`config.mk`:
```
export PLATFORM = asap7
export DESIGN_NAME = spi_controller
export DESIGN_NICKNAME = d
export VERILOG_FILES = /design/src/rtl/spi_pkg.sv /design/src/rtl/spi_clock_divider.sv /design/src/rtl/spi_controller.sv
export SDC_FILE = /design/constraint.sdc
export NUM_CORES = 1
export LEC_CHECK = 0
export BUFFER_PORTS_ARGS = -buffer_cell BUFx2_ASAP7_75t_R
export CAP_MARGIN = 5
export CELL_PAD_IN_SITES_DETAIL_PLACEMENT = 0
export CELL_PAD_IN_SITES_GLOBAL_PLACEMENT = 2
export CORE_AREA = 1 1 9.9 10.1
export CORNER = TC
export DETAILED_ROUTE_END_ITERATION = 16
export DIE_AREA = 0 0 10.9 11.1
export GPL_TIMING_DRIVEN = 1
export PLACE_DENSITY_LB_ADDON = 0.1
export SETUP_SLACK_MARGIN = 20.0
export SYNTH_ARGS = -nofsm -noshare
export SYNTH_HDL_FRONTEND = slang
export SYNTH_SLANG_ARGS = --single-unit
```
`constraint.sdc`:
```
# times in ps, capacitances in fF
create_clock -name clock_in -period 340 [get_ports clock_in]
set_clock_uncertainty 15 [all_clocks]
set_input_delay 0 -clock clock_in [delete_from_list [all_inputs] [get_ports clock_in]]
set_output_delay 0 -clock clock_in [all_outputs]
set_load 3 [all_outputs]
```
`src/rtl/spi_pkg.sv`:
```
// Shared types and constants for the SPI controller slice.
package spi_pkg;

   typedef enum logic [2:0] {
      ST_IDLE,
      ST_SETUP,
      ST_SHIFT,
      ST_WAIT_TX,
      ST_HOLD,
      ST_GAP
   } spi_state_t;

   localparam int unsigned SPI_READ_BIT  = 7;
   localparam int unsigned SPI_REG_COUNT = 128;

endpackage

```
`src/rtl/spi_clock_divider.sv`:
```
// Half-period tick generator: tick pulses every CLK_DIV enabled cycles.
module spi_clock_divider #(
   parameter int unsigned CLK_DIV = 4
) (
   input  logic clk,
   input  logic rst,
   input  logic enable,
   output logic tick
);

   localparam int unsigned CW = $clog2(CLK_DIV + 1);
   localparam logic [CW-1:0] LAST = CW'(CLK_DIV - 1);

   logic [CW-1:0] count;

   assign tick = enable && (count == LAST);

   // Held at zero while disabled so every resume starts a full half-period.
   always_ff @(posedge clk or posedge rst) begin
      if (rst)
         count <= '0;
      else if (!enable || tick)
         count <= '0;
      else
         count <= count + CW'(1);
   end

endmodule

```
`src/rtl/spi_controller.sv`:
```
// SPI mode-0 controller: address byte then byte_count_in data bytes.
// Receive path enabled by defining SPI_CONTROLLER_RX_EN.
module spi_controller
   import spi_pkg::*;
#(
   parameter int unsigned CLK_DIV = 4
) (
   input  logic       clock_in,
   input  logic       reset_in,
   input  logic       start_in,
   input  logic [7:0] address_in,
   input  logic [7:0] byte_count_in,
   input  logic [7:0] tx_data_in,
   input  logic       tx_valid_in,
   output logic       tx_ready_out,
   output logic [7:0] rx_data_out,
   output logic       rx_valid_out,
   output logic       busy_out,
   output logic       done_out,
   output logic       spi_select_out,
   output logic       spi_clock_out,
   output logic       spi_data_out,
   input  logic       spi_data_in
);

   spi_state_t state, state_next;
   logic       tick, div_en, sclk;
   logic       rise, fall, byte_end;
   logic [7:0] shift;
   logic [2:0] bit_cnt;
   logic [8:0] byte_cnt;
   logic       addr_phase;

   spi_clock_divider #(.CLK_DIV(CLK_DIV)) u_div (
      .clk    (clock_in),
      .rst    (reset_in),
      .enable (div_en),
      .tick   (tick)
   );

   assign div_en   = (state == ST_SETUP) || (state == ST_SHIFT) ||
                     (state == ST_HOLD)  || (state == ST_GAP);
   assign rise     = (state == ST_SHIFT) && tick && !sclk;
   assign fall     = (state == ST_SHIFT) && tick && sclk;
   assign byte_end = fall && (bit_cnt == 3'd7);

   assign spi_select_out = !((state == ST_SETUP) || (state == ST_SHIFT) ||
                             (state == ST_WAIT_TX) || (state == ST_HOLD));
   assign spi_clock_out  = sclk;
   assign spi_data_out   = spi_select_out ? 1'b0 : shift[7];
   assign busy_out       = (state != ST_IDLE);

   always_ff @(posedge clock_in or posedge reset_in) begin
      if (reset_in)
         state <= ST_IDLE;
      else
         state <= state_next;
   end

   always_comb begin
      state_next   = state;
      tx_ready_out = 1'b0;
      done_out     = 1'b0;
      case (state)
         ST_IDLE:   if (start_in) state_next = ST_SETUP;
         ST_SETUP:  if (tick) state_next = ST_SHIFT;
         ST_SHIFT:
            if (byte_end) begin
               if (byte_cnt == 9'd1)
                  state_next = ST_HOLD;
               else if (tx_valid_in)
                  tx_ready_out = 1'b1;
               else
                  state_next = ST_WAIT_TX;
            end
         ST_WAIT_TX:
            if (tx_valid_in) begin
               tx_ready_out = 1'b1;
               state_next   = ST_SHIFT;
            end
         ST_HOLD:   if (tick) state_next = ST_GAP;
         ST_GAP:
            if (tick) begin
               done_out   = 1'b1;
               state_next = ST_IDLE;
            end
         default:   state_next = ST_IDLE;
      endcase
   end

   // byte_cnt holds bytes remaining including the one on the wire.
   always_ff @(posedge clock_in or posedge reset_in) begin
      if (reset_in) begin
         sclk       <= 1'b0;
         shift      <= '0;
         bit_cnt    <= '0;
         byte_cnt   <= '0;
         addr_phase <= 1'b0;
      end else begin
         if ((state == ST_IDLE) && start_in) begin
            shift      <= address_in;
            byte_cnt   <= {1'b0, byte_count_in} + 9'd1;
            bit_cnt    <= '0;
            addr_phase <= 1'b1;
         end
         if (rise)
            sclk <= 1'b1;
         if (fall) begin
            sclk <= 1'b0;
            if (bit_cnt == 3'd7) begin
               bit_cnt    <= '0;
               byte_cnt   <= byte_cnt - 9'd1;
               addr_phase <= 1'b0;
            end else begin
               bit_cnt <= bit_cnt + 3'd1;
               shift   <= {shift[6:0], 1'b0};
            end
         end
         if (tx_ready_out)
            shift <= tx_data_in;
      end
   end

`ifdef SPI_CONTROLLER_RX_EN
   logic [6:0] rx_shift;

   always_ff @(posedge clock_in or posedge reset_in) begin
      if (reset_in) begin
         rx_shift     <= '0;
         rx_data_out  <= '0;
         rx_valid_out <= 1'b0;
      end else begin
         rx_valid_out <= 1'b0;
         if (rise) begin
            if ((bit_cnt == 3'd7) && !addr_phase) begin
               rx_data_out  <= {rx_shift, spi_data_in};
               rx_valid_out <= 1'b1;
            end else begin
               rx_shift <= {rx_shift[5:0], spi_data_in};
            end
         end
      end
   end
`else
   logic unused_rx;
   assign unused_rx    = ^{spi_data_in, addr_phase};
   assign rx_data_out  = '0;
   assign rx_valid_out = 1'b0;
`endif

endmodule

```
* Yosys cells after proc, flatten, opt, wreduce, memory -nomap -nowiden *
Cells that the tools add are included.

cells by class
  add/subtract/negate cells = 4
  equal/unequal tests = 15
  mux-type cells = 29
  reduce and logical (&&, ||, !) cells = 20

operators with widths
  cell                                               number
  2-to-1 mux 3 bit                                   12
  2-to-1 mux 8 bit                                   4
  2-to-1 mux 9 bit                                   3
  case mux 3 bit (6 select lines)                    1
  != test 2 bit (second input constant)              6
  adder 8 x 1 -> 9 bit (second input constant)       1
  == test 3 x 2 -> 1 bit (second input constant)     3
  == test 3 bit (second input constant)              3
  == test 9 x 1 -> 1 bit (second input constant)     1
  subtractor 9 x 1 -> 9 bit (second input constant)  1
  2-to-1 mux 1 bit                                   8
  AND reduction 7 bit                                1
  adder 3 x 1 -> 3 bit (second input constant)       2
  logical AND 1 bit                                  6
  logical OR 1 bit                                   6
  nonzero test 2 bit                                 2
  == test 3 x 1 -> 1 bit (second input constant)     1
  zero test 1 bit                                    3
  zero test 3 bit                                    1
  != test 3 x 2 -> 1 bit (second input constant)     1
  nonzero test 3 bit                                 1
  case mux 1 bit (2 select lines)                    1

word-level totals
  register bits after elaboration = 27
  output and inout port bits = 15
  word-level logic and storage cells = 74

* Longest topological paths before layout *
Gate-level depths: netlist (run 1).

  word-level depth = 11
  depth in mapped cells = 8
  depth with buffers taken out = 5

* By module *
Synthesis (run 1) repeated with hierarchy kept, for this count alone.

second synthesis, totals
  cell total of the unflattened synthesis = 205
  area, all modules = 27.687 µm²

modules (own cells, without submodules)
  module             times used  cells each  area each (µm²)  seq. area each (µm²)
  spi_controller     1           193         25.705           9.098
  spi_clock_divider  1           12          1.983            1.137

* Least setup slack after synthesis (run 1) *
No wires, ideal clock.

  path kind = register to register
  from = register u_div.count[0]
  to = register shift[0]
  setup time = 18.9 ps
  arrival = 291.7 ps
  required time = 306.1 ps
  path slack = 14.4 ps
  cell stages (with the launch flop) = 8
  buffers on the path = 2
  period minus slack after synthesis = 325.6 ps
  cells stage by stage = DFFASRHQNx1 > OR2x2 > OR5x1 > BUFx3 > OA33x2 > BUFx6f > NOR2x2 > AO21x2

on the way
  longest elaborated chain between the ends = 8
  elaborated cells on any way between the ends = 9
  those cells by class = 1 x eq/ne; 4 x mux; 4 x reduce/logical

ends and longest elaborated chain
  what                             RTL line                 RTL
  start: declaration               spi_clock_divider.sv:14  logic [CW-1:0] count;
  start signal: assignment         spi_clock_divider.sv:25  count <= count + CW'(1);
  == test 3 x 2 -> 1 bit           spi_clock_divider.sv:16  assign tick = enable && (count == LAST);
  logical AND 1 bit                spi_clock_divider.sv:16
  logical AND 1 bit (2 in a row)   spi_controller.sv:44     assign fall = (state == ST_SHIFT) && tick && sclk;
  logical AND 1 bit                spi_controller.sv:45     assign byte_end = fall && (bit_cnt == 3'd7);
  2-to-1 mux 1 bit                 spi_controller.sv:68     if (byte_end) begin
  case mux 1 bit (2 select lines)  spi_controller.sv:64     case (state)
  via tx_ready_out                 spi_controller.sv:15     output logic tx_ready_out,
  2-to-1 mux 8 bit                 spi_controller.sv:119    if (tx_ready_out)
  end signal: assignment           spi_controller.sv:101    shift <= address_in;
  end signal: assignment           spi_controller.sv:116    shift <= {shift[6:0], 1'b0};
  end signal: assignment           spi_controller.sv:120    shift <= tx_data_in;
  end: declaration                 spi_controller.sv:29     logic [7:0] shift;

The timed path passes the listed nets, and every way through them passes these cells.
A chain may end at the register's enable or synchronous reset.

* Worst setup path after layout (run 1) *
  from = register state[2]
  to = register byte_cnt[8]

on the way
  longest elaborated chain between the ends = 8
  elaborated cells on any way between the ends = 15
  those cells by class = 4 x eq/ne; 3 x mux; 8 x reduce/logical

ends and longest elaborated chain
  what                                                                     RTL line                                    RTL
  start: declaration                                                       spi_controller.sv:26                        spi_state_t state, state_next;
  start signal: assignment                                                 spi_controller.sv:57                        state <= state_next;
  == test 3 x 1 -> 1 bit / == test 3 x 2 -> 1 bit (equally long branches)  spi_controller.sv:41, spi_controller.sv:44
  logical OR 1 bit (2 in a row)                                            spi_controller.sv:41                        assign div_en = (state == ST_SETUP) || (state == ST_SHIFT) ||
  logical OR 1 bit                                                         spi_controller.sv:42                        (state == ST_HOLD) || (state == ST_GAP);
  logical AND 1 bit                                                        spi_clock_divider.sv:16
  logical AND 1 bit (2 in a row)                                           spi_controller.sv:44
  2-to-1 mux 9 bit (*)                                                     spi_controller.sv:108                       if (fall) begin
  end signal: assignment                                                   spi_controller.sv:102                       byte_cnt <= {1'b0, byte_count_in} + 9'd1;
  end signal: assignment                                                   spi_controller.sv:112                       byte_cnt <= byte_cnt - 9'd1;
  end: declaration                                                         spi_controller.sv:31                        logic [8:0] byte_cnt;

Every way passes the cells marked *; elsewhere a longest branch is shown, timed or not.

==> results of run 1 <==
worst max-delay path, stage by stage (launching register included):
cell and delay, ps:
DFFASRHQNx1 72, BUFx3 27, AND2x2 28, AND5x2 52
AND2x2 35, AO33x2 32, BUFx2 18, OR2x2 17
registers in the layout (all words and copies together) (netlist names):
register,count
u_div.count,3
spi_clock_out,1
bit_cnt,3
shift,8
byte_cnt,9
state,3
repair_timing:
item | 4_1_cts | 5_1_grt
setup buffers | 6 | 3
setup endpoints to repair | 1 | 5
endpoints found under the hold margin | 46 | 0
pin swaps | 2 | 1
hold buffers | 74 | 0
layer usage:
layer / share of wire [%] / vias to the layer above / GRT usage [%]
M1: - / 972 / -
M2: 41 / 1369 / 14.30
M3: 50 / 95 / 13.66
M4: 6.0 / 22 / 1.478
M5: 2.8 / 0 / 1.634
M6: 0 / 0 / 0
M7: 0 / - / 0
how the worst min path moves through the flow:
stage | startpoint | endpoint | slack, ps
2_1_floorplan | tx_data_in[0] | shift[0] | -5
3_3_place_gp | tx_data_in[0] | shift[0] | 13
3_5_place_dp | tx_data_in[0] | shift[0] | 13
4_1_cts | byte_count_in[7] | byte_cnt[7] | 2
5_1_grt | address_in[0] | shift[0] | 4
6_report | reset_in | byte_cnt[1] | -0.4
final cells by class:
cell class | instances | area [µm²] | area share [%]
repair buffers | 129 | 9.725 | 24.31
clock buffers | 4 | 0.4228 | 1.057
inverters | 22 | 0.9623 | 2.405
multi-input cells | 133 | 15.16 | 37.90
flip-flops and latches | 27 | 10.24 | 25.58
tie cells | 36 | 1.575 | 3.936
well taps | 66 | 1.925 | 4.810
cell families (layout without fill, tap and decap cells):
| family | Yosys count | in the layout | synth area share (%) |
|---|---|---|---|
| AND/OR/NAND/NOR | 74 | 74 | 26.38 |
| buffers and inverters | 37 | 155 | 8.145 |
| flip-flops | 27 | 27 | 36.89 |
| XOR/XNOR | 12 | 12 | 6.936 |
| other | 2 | 36 | 0.3153 |
| AO/OA/AOI/OAI | 47 | 47 | 21.33 |
cell usage in the layout, fill, tap and decap left out, types with 7 or more instances in the layout:
cell type    Yosys  final
AND2x2          15     15
AND3x1           7      7
AO221x1         10     10
BUFx2           11    110
BUFx3            1     22
DFFASRHQNx1     27     27
INVx1           22     22
NOR2x1          11     11
OAI21x1          9      9
OR3x1           12     12
TIEHIx1          1     27
TIELOx1          1      9
metrics by stage:
| step | cell area (µm²) | cells | utilization, % | worst slack (ps) |
|---|---|---|---|---|
| floorplan | 29.23 | 233 | - | 23.82 |
| global placement | 33.40 | 330 | 42.33 | 35.73 |
| detailed placement | 33.40 | 330 | 42.33 | 34.81 |
| CTS | 39.75 | 414 | 50.37 | 20.42 |
| global route | 40.01 | 417 | 50.70 | 20.61 |
| finish | 40.01 | 417 | 50.70 | 30.23 |
power by group:
group          switching [mW]  internal, mW  total, mW
sequential             0.0304         0.143      0.174
clock                  0.0289        0.0215     0.0504
combinational           0.150         0.169      0.319
==> results.yml, run 1 <==
die:
  die_w_um: 10.90
  initial_utilization_pct: 35.16
  die-area_um2: 121.0
  placementRows: 33
  die_y_um: 11.10
  coreArea_um2: 78.91
  io_pins: 44
sta:
  timing.final.hold_violations: 1
  post-route-period-util_pct: 91.11
  hold_ws_ps: -0.3637
  rsz0062_at_grt: "no"
  tightest_slew_ps: 234.4
  maxSlewHeadroom_pct: 26.74
  fin_tns_setup_ps: 0
  fin_crit_ps: 309.8
  finalSetupViolCount: 0
  clock.fmax_mhz: 3228
  slew_viol_final: 0
synthesis:
  synth_cells: 199
  syn_avg_cell_area_um2: 0.1394
  async_flop_share_pct: 100.0
  synth_common_cells: "DFFASRHQNx1 (27), INVx1 (22), AND2x2 (15), OR3x1 (12)"
  synth.distinct_cells: 37
  synth-main-ff-cell: "DFFASRHQNx1"
  synth.most_common_cell: "DFFASRHQNx1"
  yosysTopAreaCellShare_pct: 36.89
  syn-cell-area_um2: 27.75
  synth-seq-area-share_pct: 36.89
  synth_largest_area_cell: "DFFASRHQNx1"
  yosysWarnings: 1
  synth_seq_cells: 27
  synthTopCellsByArea: "DFFASRHQNx1 (37%), AO221x1 (5.3%), AND2x2 (4.7%), OAI21x1 (3.8%), OR3x1 (3.8%)"
final_layout:
  diodes: 0
  drive_above_1_share_pct: 50.43
  layout-area-overhead-vs-synth_pct: 44.19
  fillCellCount: 467
  final_nets: 381
worst_setup_path:
  reg2reg_to: "byte_cnt[8]"
  critPathLaunchType: "flop"
  critPathLaunch: "state[2]"
  r2r_slack_ps: 30
  required_ps: 365
  endpoint_kind: "flop"
  reg2reg_from: "state[2]"
  crit_type: "reg -> reg"
  crit_arrival_ps: 334
  ff2ff_path_depth: 7
  worstPathMaxFanout: 9
  crit_end: "byte_cnt[8]"
clock_tree:
  cts_buffer_depth: 2
  cts_resized: 0
  cts_buffers: 3
  cts_tree: "done"
  root_buffer: "BUFx2"
  path_clk_slew_ps: 49
  insertion_delay_ps: 53
  htree_levels: 1
  clkSinkCount: 27
detailed_routing:
  viasPerCell: 5.894
  ant_nets: 0
  dr.pass1.iters: 2
  wl_um: 636
  drt-m2-wl_um: 262
  wl_m3_um: 317
  wl_m4_um: 38
  routed-via-count: 2458
  first_iter_violations: 63
  avgRoutedWirePerCell_um: 1.525
  drcViolationCount: 0
grt:
  grt_first_pass_wirelength_mm: 1.053
  grt.overflow.total: 0
  grt_use_total_pct: 6.439
  grt_pass1_vias: 2425
  grt_max_degree: 28
power_and_ir_drop:
  power_density_nw_per_um2: 13590
  p_total_mw: 0.5436
  vdd_drop_max_uv: 3621
  leakage_nw: 29.36
place:
  portBuffers: 33
  post-dp-hpwl_um: 435
  gp_congestion: 0.5128
min_path:
  hold_class: "in -> async"
run_status:
  violations: "negative hold slack"
  status: "finished with violations"
run:
  drv_cap: 0
Note: power is estimated with default switching activity, not from simulation.
==> inputs of run 2 (changes only) <==
--- a/config.mk
+++ b/config.mk
@@ -9,10 +9,10 @@
 export CAP_MARGIN = 5
 export CELL_PAD_IN_SITES_DETAIL_PLACEMENT = 0
 export CELL_PAD_IN_SITES_GLOBAL_PLACEMENT = 2
-export CORE_AREA = 1 1 9.9 10.1
+export CORE_AREA = 1 1 9 11.2
 export CORNER = TC
 export DETAILED_ROUTE_END_ITERATION = 16
-export DIE_AREA = 0 0 10.9 11.1
+export DIE_AREA = 0 0 10 12.2
 export GPL_TIMING_DRIVEN = 1
 export PLACE_DENSITY_LB_ADDON = 0.1
 export SETUP_SLACK_MARGIN = 20.0
--- a/constraint.sdc
+++ b/constraint.sdc
@@ -3,4 +3,4 @@
 set_clock_uncertainty 15 [all_clocks]
 set_input_delay 0 -clock clock_in [delete_from_list [all_inputs] [get_ports clock_in]]
 set_output_delay 0 -clock clock_in [all_outputs]
-set_load 3 [all_outputs]
+set_load 5 [all_outputs]
==> results.yml, run 2 (synthesis gave the netlist of run 1 again) <==
detailed_routing:
  avgRoutedWirePerCell_um: 1.517
  ant_nets: 0
  dr.pass1.iters: 4
  drt-m2-wl_um: 253
  wl_m3_um: 319
  first_iter_violations: 42
  wl_um: 637
  wl_m4_um: 42
  viasPerCell: 5.717
  drcViolationCount: 0
  routed-via-count: 2401
sta:
  setup_ws_ps: 27.63
  post-route-period-util_pct: 91.87
  maxSlewHeadroom_pct: 23.73
  finalSetupViolCount: 0
  fin_crit_ps: 312.4
  timing.final.hold_violations: 0
  fin_tns_setup_ps: 0
  rsz0062_at_grt: "no"
  slew_viol_final: 0
  clock.fmax_mhz: 3201
  tightest_slew_ps: 244.1
worst_setup_path:
  critPathLaunch: "byte_cnt[7]"
  required_ps: 364
  path_depth: 7
  slowest_delay_ps: 78
  endpoint_kind: "flop"
  critPathSlowestCell: "DFFASRHQNx1"
  reg2reg_to: "shift[0]"
  path_delay_family: "compound AO/OA/AOI/OAI gates"
  critPathLaunchType: "flop"
  crit_type: "reg -> reg"
  r2r_slack_ps: 28
  crit_arrival_ps: 336
  reg2reg_from: "byte_cnt[7]"
  path_buf_inv: 2
  ff2ff_path_depth: 7
  crit_end: "shift[0]"
  cp_cell_sequence: "AND4x2 > AND4x1 > OA33x2 > BUFx3 > OA222x2 > AO21x2 > BUFx2"
  worstPathMaxFanout: 8
final_layout:
  fillCellCount: 479
  drive_above_1_share_pct: 50.00
  final_nets: 376
  mostFrequentLayoutCell: "BUFx2"
  top_regs: "byte_cnt x9, shift x8"
  regMostFlops: "byte_cnt"
  seq_area_um2: 10.24
  layout-area-overhead-vs-synth_pct: 43.93
  multiInputGateArea_um2: 15.34
  layout_common_cells: "BUFx2 (109), DFFASRHQNx1 (27), TIEHIx1 (27)"
  largest_register_ff_count: 9
  diodes: 0
place:
  dp_slack_ps: 33.91
  post-dp-hpwl_um: 438.3
  portBuffers: 33
  gp_congestion: 0.5005
die:
  coreArea_um2: 79.30
  placementRows: 37
  io_pins: 44
  die_y_um: 12.20
  die_w_um: 10
  initial_utilization_pct: 34.99
  die-area_um2: 122.0
clock_tree:
  clkSinkCount: 27
  path_clk_slew_ps: 47
  cts_buffer_depth: 2
  cts_buffers: 3
  htree_levels: 1
  cts_tree: "done"
  root_buffer: "BUFx2"
  insertion_delay_ps: 52
power_and_ir_drop:
  leakage_nw: 28.79
  p_total_mw: 0.5307
  power_density_nw_per_um2: 13290
  vdd_drop_max_uv: 3899
run_status:
  status: "completed"
grt:
  grt_first_pass_wirelength_mm: 1.090
  grt_use_total_pct: 6.788
  grt_max_degree: 28
  grt.overflow.total: 0
  grt_pass1_vias: 2402
run:
  drv_cap: 0
min_path:
  hold_class: "in -> reg"
  min_from: "address_in[0]"
[run 2: cell count changes in the layout (fill, tap and decap cells not counted)]
cell,delta
BUFx3,-4
AND5x1,-1
AND5x2,+1
BUFx10,-1
BUFx2,-1
BUFx6f,+1
[run 2: routing by layer]
layer	up-vias	share of wire (%)	track usage [%]
M3	101	50	14.35
M5	0	3.5	1.988
M1	962	-	-
M2	1313	40	14.78
M6	0	0	0
M4	25	6.6	1.744
M7	-	0	0
[run 2: what timing repair did]
item	4_1_cts	5_1_grt
pin swaps	1	0
resized for setup	1	1
endpoints found under the setup margin	1	2
setup buffers	7	1
endpoints found under the hold margin	46	0
hold buffers	73	0
[run 2: worst min path at each step]
| stage | to | cells after the start |
|---|---|---|
| 3_5_place_dp | shift[0] | 2 |
| 4_1_cts | shift[0] | 5 |
| 2_1_floorplan | shift[0] | 1 |
| 5_1_grt | shift[0] | 5 |
| 6_report | shift[0] | 5 |
| 3_3_place_gp | shift[0] | 2 |
[run 2: power breakdown]
group	internal, mW	switching, mW	total, mW
clock network	0.0121	0.0285	0.0406
logic	0.160	0.150	0.311
registers	0.143	0.0358	0.179
total	0.316	0.215	0.531
[run 2: area by class of cell]
cell class | count | share of cell area, %
Tie cell | 36 | 3.943
Sequential cell | 27 | 25.63
Clock buffer | 4 | 0.7302
Multi-Input combinational cell | 133 | 38.41
Timing Repair Buffer | 124 | 23.48
Inverter | 22 | 2.410
Tap cell | 74 | 5.403
[run 2: per-stage QoR]
stage / hold WS [ps] / utilization [%] / instance area (µm²) / std cells
after floorplan: -4.588 / - / 29.23 / 233
after global placement: 13.31 / 42.16 / 33.43 / 335
after detailed placement: 12.92 / 42.16 / 33.43 / 335
after CTS: 0.4690 / 50.03 / 39.67 / 419
after global routing: 0.1350 / 50.36 / 39.93 / 420
final: 1.499 / 50.36 / 39.93 / 420
[run 2: worst register-to-register path, stage by stage (launching register included)]
cell         delay, ps
DFFASRHQNx1         78
AND4x2              41
AND4x1              36
OA33x2              34
BUFx3               27
OA222x2             35
AO21x2              17
BUFx2               17
